--- config.mk ---
export PLATFORM = asap7
export DESIGN_NAME = fetch_decode_ctrl
export DESIGN_NICKNAME = d
export VERILOG_FILES = /design/src/rtl/cpu_ctrl_pkg.sv /design/src/rtl/op_classify.sv /design/src/rtl/fetch_decode_ctrl.sv
export SDC_FILE = /design/constraint.sdc
export NUM_CORES = 1
export LEC_CHECK = 0
export BUFFER_PORTS_ARGS = -buffer_cell BUFx2_ASAP7_75t_R
export CORE_UTILIZATION = 30
export CORNER = TC
export CTS_CLUSTER_SIZE = 20
export DETAILED_ROUTE_END_ITERATION = 16
export GPL_TIMING_DRIVEN = 0
export SYNTH_ARGS = -nofsm -noshare
export SYNTH_HDL_FRONTEND = slang
export SYNTH_HIERARCHICAL = 1
export SYNTH_MINIMUM_KEEP_SIZE = 0
export SYNTH_SLANG_ARGS = --single-unit
--- constraint.sdc ---
# times in ps, capacitances in fF
create_clock -name clk -period 310 [get_ports clk]
set_input_delay 62 -clock clk [delete_from_list [all_inputs] [get_ports clk]]
set_output_delay 62 -clock clk [all_outputs]
set_load 5 [all_outputs]
--- src/rtl/cpu_ctrl_pkg.sv ---
// Shared definitions for the multi-cycle fetch/decode controller: opcode values,
// state encoding and instruction classes.
package cpu_ctrl_pkg;

    localparam logic [5:0] OP_RTYPE = 6'h00;
    localparam logic [5:0] OP_ADDI  = 6'h08;
    localparam logic [5:0] OP_LW    = 6'h23;
    localparam logic [5:0] OP_SW    = 6'h2B;
    localparam logic [5:0] OP_BEQ   = 6'h04;
    localparam logic [5:0] OP_J     = 6'h02;

    // Encoding is visible on state_dbg, so it is fixed explicitly.
    typedef enum logic [2:0] {
        ST_FETCH  = 3'd0,
        ST_DECODE = 3'd1,
        ST_EXEC   = 3'd2,
        ST_MEM    = 3'd3,
        ST_WB     = 3'd4,
        ST_TRAP   = 3'd5
    } state_t;

    typedef enum logic [2:0] {
        CLS_RTYPE   = 3'd0,
        CLS_ADDI    = 3'd1,
        CLS_LW      = 3'd2,
        CLS_SW      = 3'd3,
        CLS_BEQ     = 3'd4,
        CLS_J       = 3'd5,
        CLS_ILLEGAL = 3'd6
    } iclass_t;

endpackage

--- src/rtl/op_classify.sv ---
// Combinational opcode-to-instruction-class decoder.
module op_classify
    import cpu_ctrl_pkg::*;
#(
    parameter int OPCODE_W = 6
) (
    input  logic [OPCODE_W-1:0] opcode,
    output iclass_t             iclass
);

    always_comb begin
        iclass = CLS_ILLEGAL;
        if (opcode == OPCODE_W'(OP_RTYPE))     iclass = CLS_RTYPE;
        else if (opcode == OPCODE_W'(OP_ADDI)) iclass = CLS_ADDI;
        else if (opcode == OPCODE_W'(OP_LW))   iclass = CLS_LW;
        else if (opcode == OPCODE_W'(OP_SW))   iclass = CLS_SW;
        else if (opcode == OPCODE_W'(OP_BEQ))  iclass = CLS_BEQ;
        else if (opcode == OPCODE_W'(OP_J))    iclass = CLS_J;
    end

endmodule

--- src/rtl/fetch_decode_ctrl.sv ---
// Multi-cycle fetch/decode/execute controller with retired-instruction counter.
// Build option ILLEGAL_OP_TRAP_EN: illegal opcodes lock into TRAP instead of running as NOP.
module fetch_decode_ctrl
    import cpu_ctrl_pkg::*;
#(
    parameter int OPCODE_W = 6,
    parameter int CNT_W    = 32
) (
    input  logic                clk,
    input  logic                rst_n,
    input  logic [OPCODE_W-1:0] opcode,
    input  logic                imem_ack,
    input  logic                dmem_ack,
    input  logic                alu_zero,
    output logic                imem_req,
    output logic                ir_load,
    output logic                pc_inc,
    output logic                pc_load,
    output logic                dmem_req,
    output logic                dmem_we,
    output logic                reg_we,
    output logic                trap,
    output logic [2:0]          state_dbg,
    output logic [CNT_W-1:0]    instr_retired
);

    state_t           state_reg;
    iclass_t          iclass_reg;
    iclass_t          dec_class;
    logic [CNT_W-1:0] cnt_reg;

    op_classify #(.OPCODE_W(OPCODE_W)) u_classify (
        .opcode (opcode),
        .iclass (dec_class)
    );

    // The class is captured in DECODE so later states never depend on the IR staying put.
    always_ff @(posedge clk) begin
        if (!rst_n) begin
            state_reg  <= ST_FETCH;
            iclass_reg <= CLS_RTYPE;
            cnt_reg    <= '0;
        end else begin
            case (state_reg)
                ST_FETCH: begin
                    if (imem_ack) state_reg <= ST_DECODE;
                end
                ST_DECODE: begin
                    iclass_reg <= dec_class;
`ifdef ILLEGAL_OP_TRAP_EN
                    if (dec_class == CLS_ILLEGAL) state_reg <= ST_TRAP;
                    else                          state_reg <= ST_EXEC;
`else
                    state_reg <= ST_EXEC;
`endif
                end
                ST_EXEC: begin
                    case (iclass_reg)
                        CLS_LW, CLS_SW:      state_reg <= ST_MEM;
                        CLS_RTYPE, CLS_ADDI: state_reg <= ST_WB;
                        default: begin
                            state_reg <= ST_FETCH;
                            cnt_reg   <= cnt_reg + CNT_W'(1);
                        end
                    endcase
                end
                ST_MEM: begin
                    if (dmem_ack) begin
                        if (iclass_reg == CLS_LW) begin
                            state_reg <= ST_WB;
                        end else begin
                            state_reg <= ST_FETCH;
                            cnt_reg   <= cnt_reg + CNT_W'(1);
                        end
                    end
                end
                ST_WB: begin
                    state_reg <= ST_FETCH;
                    cnt_reg   <= cnt_reg + CNT_W'(1);
                end
`ifdef ILLEGAL_OP_TRAP_EN
                ST_TRAP: state_reg <= ST_TRAP;
`endif
                default: state_reg <= ST_FETCH;
            endcase
        end
    end

    // Handshake strobes follow the acks in the same cycle, so outputs are decoded
    // from state plus inputs and forced low while reset is held.
    always_comb begin
        imem_req = 1'b0;
        ir_load  = 1'b0;
        pc_inc   = 1'b0;
        pc_load  = 1'b0;
        dmem_req = 1'b0;
        dmem_we  = 1'b0;
        reg_we   = 1'b0;
        if (rst_n) begin
            case (state_reg)
                ST_FETCH: begin
                    imem_req = 1'b1;
                    ir_load  = imem_ack;
                    pc_inc   = imem_ack;
                end
                ST_EXEC: begin
                    pc_load = (iclass_reg == CLS_J) ||
                              ((iclass_reg == CLS_BEQ) && alu_zero);
                end
                ST_MEM: begin
                    dmem_req = 1'b1;
                    dmem_we  = (iclass_reg == CLS_SW);
                end
                ST_WB: begin
                    reg_we = 1'b1;
                end
                default: ;
            endcase
        end
    end

`ifdef ILLEGAL_OP_TRAP_EN
    assign trap = rst_n && (state_reg == ST_TRAP);
`else
    assign trap = 1'b0;
`endif

    assign state_dbg     = state_reg;
    assign instr_retired = cnt_reg;

endmodule

==> impl_metrics.tcl <==
set metrics [dict create \
    status "complete, but fails checks" \
    violations "negative setup slack" \
    rsz0062_at_grt "yes" \
    wl_um 628 \
    cts-htree-levels 2 \
    synth_fa_ha_area_frac 0.00438 \
    synthXorXnorAreaFrac 0.0812 \
    largest_reg_flops 32 \
    core_area_um2 96.6 \
    worstSkewPairLatency_ps 55 \
    grtUsageTotal 0.0528 \
    routedWlPerCell_um 1.61 \
    ios 54 \
    drtPass1Iterations 2 \
    finalSetupViolCount 3 \
    via_per_inst 6.11 \
    cts_num_sinks 38 \
    min_path_cells 3 \
    crit_fanout 6 \
    final_nets 328 \
    hp-class "in2reg" \
    r2r_cells 7 \
    cts_hold_buf 0 \
    cts.clk_slew.worst_paths_ps 36 \
    fp.dieH_um 12.0 \
    worst_pin_slew_ps 56.1 \
    area_growth_syn_to_layout_pct 27.3 \
    vias 2383 \
    ant_nets 0 \
    syn-num-nets 258 \
    p_per_area_nw_per_um2 8020 \
    syn_area_um2 30.0 \
    start_util 0.310 \
    syn_avg_cell_area_um2 0.121 \
    ys_warn_count 33 \
    cap_violations 0 \
    min_period_ps 312 \
    grt_pass1_vias 2240 \
    hold_viol 0 \
    synth_compound_area_frac 0.135 \
    critPathLaunchType "flop" \
    dieArea_um2 144 \
    cts_buffers 5 \
    relSlewSlack 0.825 \
    dp_hpwl_um 472 \
    layout_commonest_cell "BUFx2" \
    clockBufferDepth 2 \
    ys_seq_area_frac 0.370 \
    dp_slack_ps -11.4 \
    die-width_um 12.0 \
    final_cell_mix "BUFx2 (64), INVx1 (41), DFFHQNx1 (38), OR3x1 (28), OAI21x1 (16)" \
    irDropWorstVdd_uv 2140 \
    maxSlewViolCount 0 \
    crit_arrival_ps 356 \
    grt_pass1_wl_um 1000 \
    max_freq_mhz 3200 \
    leakage_nw 39.3 \
    grt_start_max_net_pins 13 \
    drcViolationCount 0 \
    clock_skew_ps 5.50 \
    ys.flop_type "DFFHQNx1" \
    detail_route.iter0.violations 30 \
    portBuffers 52 \
    ys_types 28 \
    rows 36 \
    final_cells 390 \
    cts_tree "done" \
    grt_remaining_overflow 0 \
    async_reset_ff_frac 0 \
    clockRootBuffer "BUFx2" \
    placedCellCount 371 \
    critPathKind "reg2reg" \
    worstPathRequired_ps 353 \
    synth-seq-cells 38 \
    synthSimpleGateAreaFrac 0.315 \
    drive_above_1_share 0.459 \
    setup_ws_ps -2.11 \
    diodes 0 \
    fin_crit_sh 1.01 \
    place_congestion 0.527 \
    synth_comb_area_leader "simple AND/OR/NAND/NOR gates" \
    cp-end-kind "flop" \
    netlist_instances 247 \
]
## area by class of cell
class                      instances  area, µm²
inverter                          43       1.91
multi-input combinational        153       16.1
tie                                1     0.0437
buffer                            12      0.991
clock buffer                       8       1.12
sequential                        38       11.1
timing repair buffer              63       4.77
tap                               72       2.10
fill                             545       58.4
## routing by layer
metal	GRT usage	wire (µm)	vias up
M1	-	-	973
M5	0.0250	35	0
M2	0.117	257	1265
M3	0.0993	291	108
M4	0.0179	44	37
M7	0	0	-
M6	0	0	0
## power by group
part	switching (mW)	total [mW]	internal [mW]	leakage, nW
sequential	0.00215	0.149	0.147	8.34
clock	0.0509	0.118	0.0676	1.50
combinational	0.0211	0.0381	0.0169	29.5
## logic make-up after synthesis
| family | Yosys count |
|---|---|
| other | 1 |
| adders and majority gates | 1 |
| and+or+nand+nor | 101 |
| xor gates and xnor gates | 15 |
| AOI/OAI and AO/OA | 36 |
| buffers and inverters | 55 |
| DFF | 38 |
## critical path: stages, from the launching register on
cell and delay, ps:
DFFHQNx1 77, XOR2x2 45, NAND2x1 8, AO32x2 44, BUFx6f 24, OR4x2 56
OAI21x1 17, AND3x2 29
## synthesized netlist by cell type, types with 5 or more instances
master,number,area [µm²]
INVx1,41,1.79
DFFHQNx1,38,11.1
OR3x1,28,2.45
OAI21x1,16,1.87
AND2x2,14,1.22
AND3x1,13,1.14
OA211x2,12,1.40
XNOR2x2,12,1.92
BUFx2,11,0.802
OR2x2,11,0.962
OR4x1,11,1.12
AND4x1,7,0.714
OR5x1,6,0.700
NAND2x1,5,0.437
## repair_timing
item                                    in CTS  in global routing
resized for setup                            3                  6
setup buffers                                7                  3
gates cloned                                 0                  1
endpoints found under the setup margin      13                 14
pin swaps                                    2                  8
## path summary, 6_finish.rpt
check	from	end	slack (ps)
worst max-delay path	state_dbg[1]	instr_retired[26]	-2
worst min-delay path	imem_ack	state_dbg[0]	44
worst max register to register	state_dbg[1]	instr_retired[26]	-2
worst min register to register	iclass_reg[2]	state_dbg[2]	63
## per-stage QoR
step / total power, mW / utilization / hold slack, ps / TNS, ps / area (µm²)
after global placement: 0.191 / 0.371 / 67.2 / -44.7 / 35.9
after floorplan: 0.182 / - / 63.1 / 0 / 30.0
after detailed placement: 0.191 / 0.371 / 67.8 / -54.2 / 35.9
final: 0.306 / 0.395 / 44.2 / -4.66 / 38.2
after global routing: 0.314 / 0.395 / 41.4 / -58.9 / 38.2
after CTS: 0.306 / 0.390 / 43.1 / 0 / 37.7
Note: power is estimated with default switching activity, not from simulation.
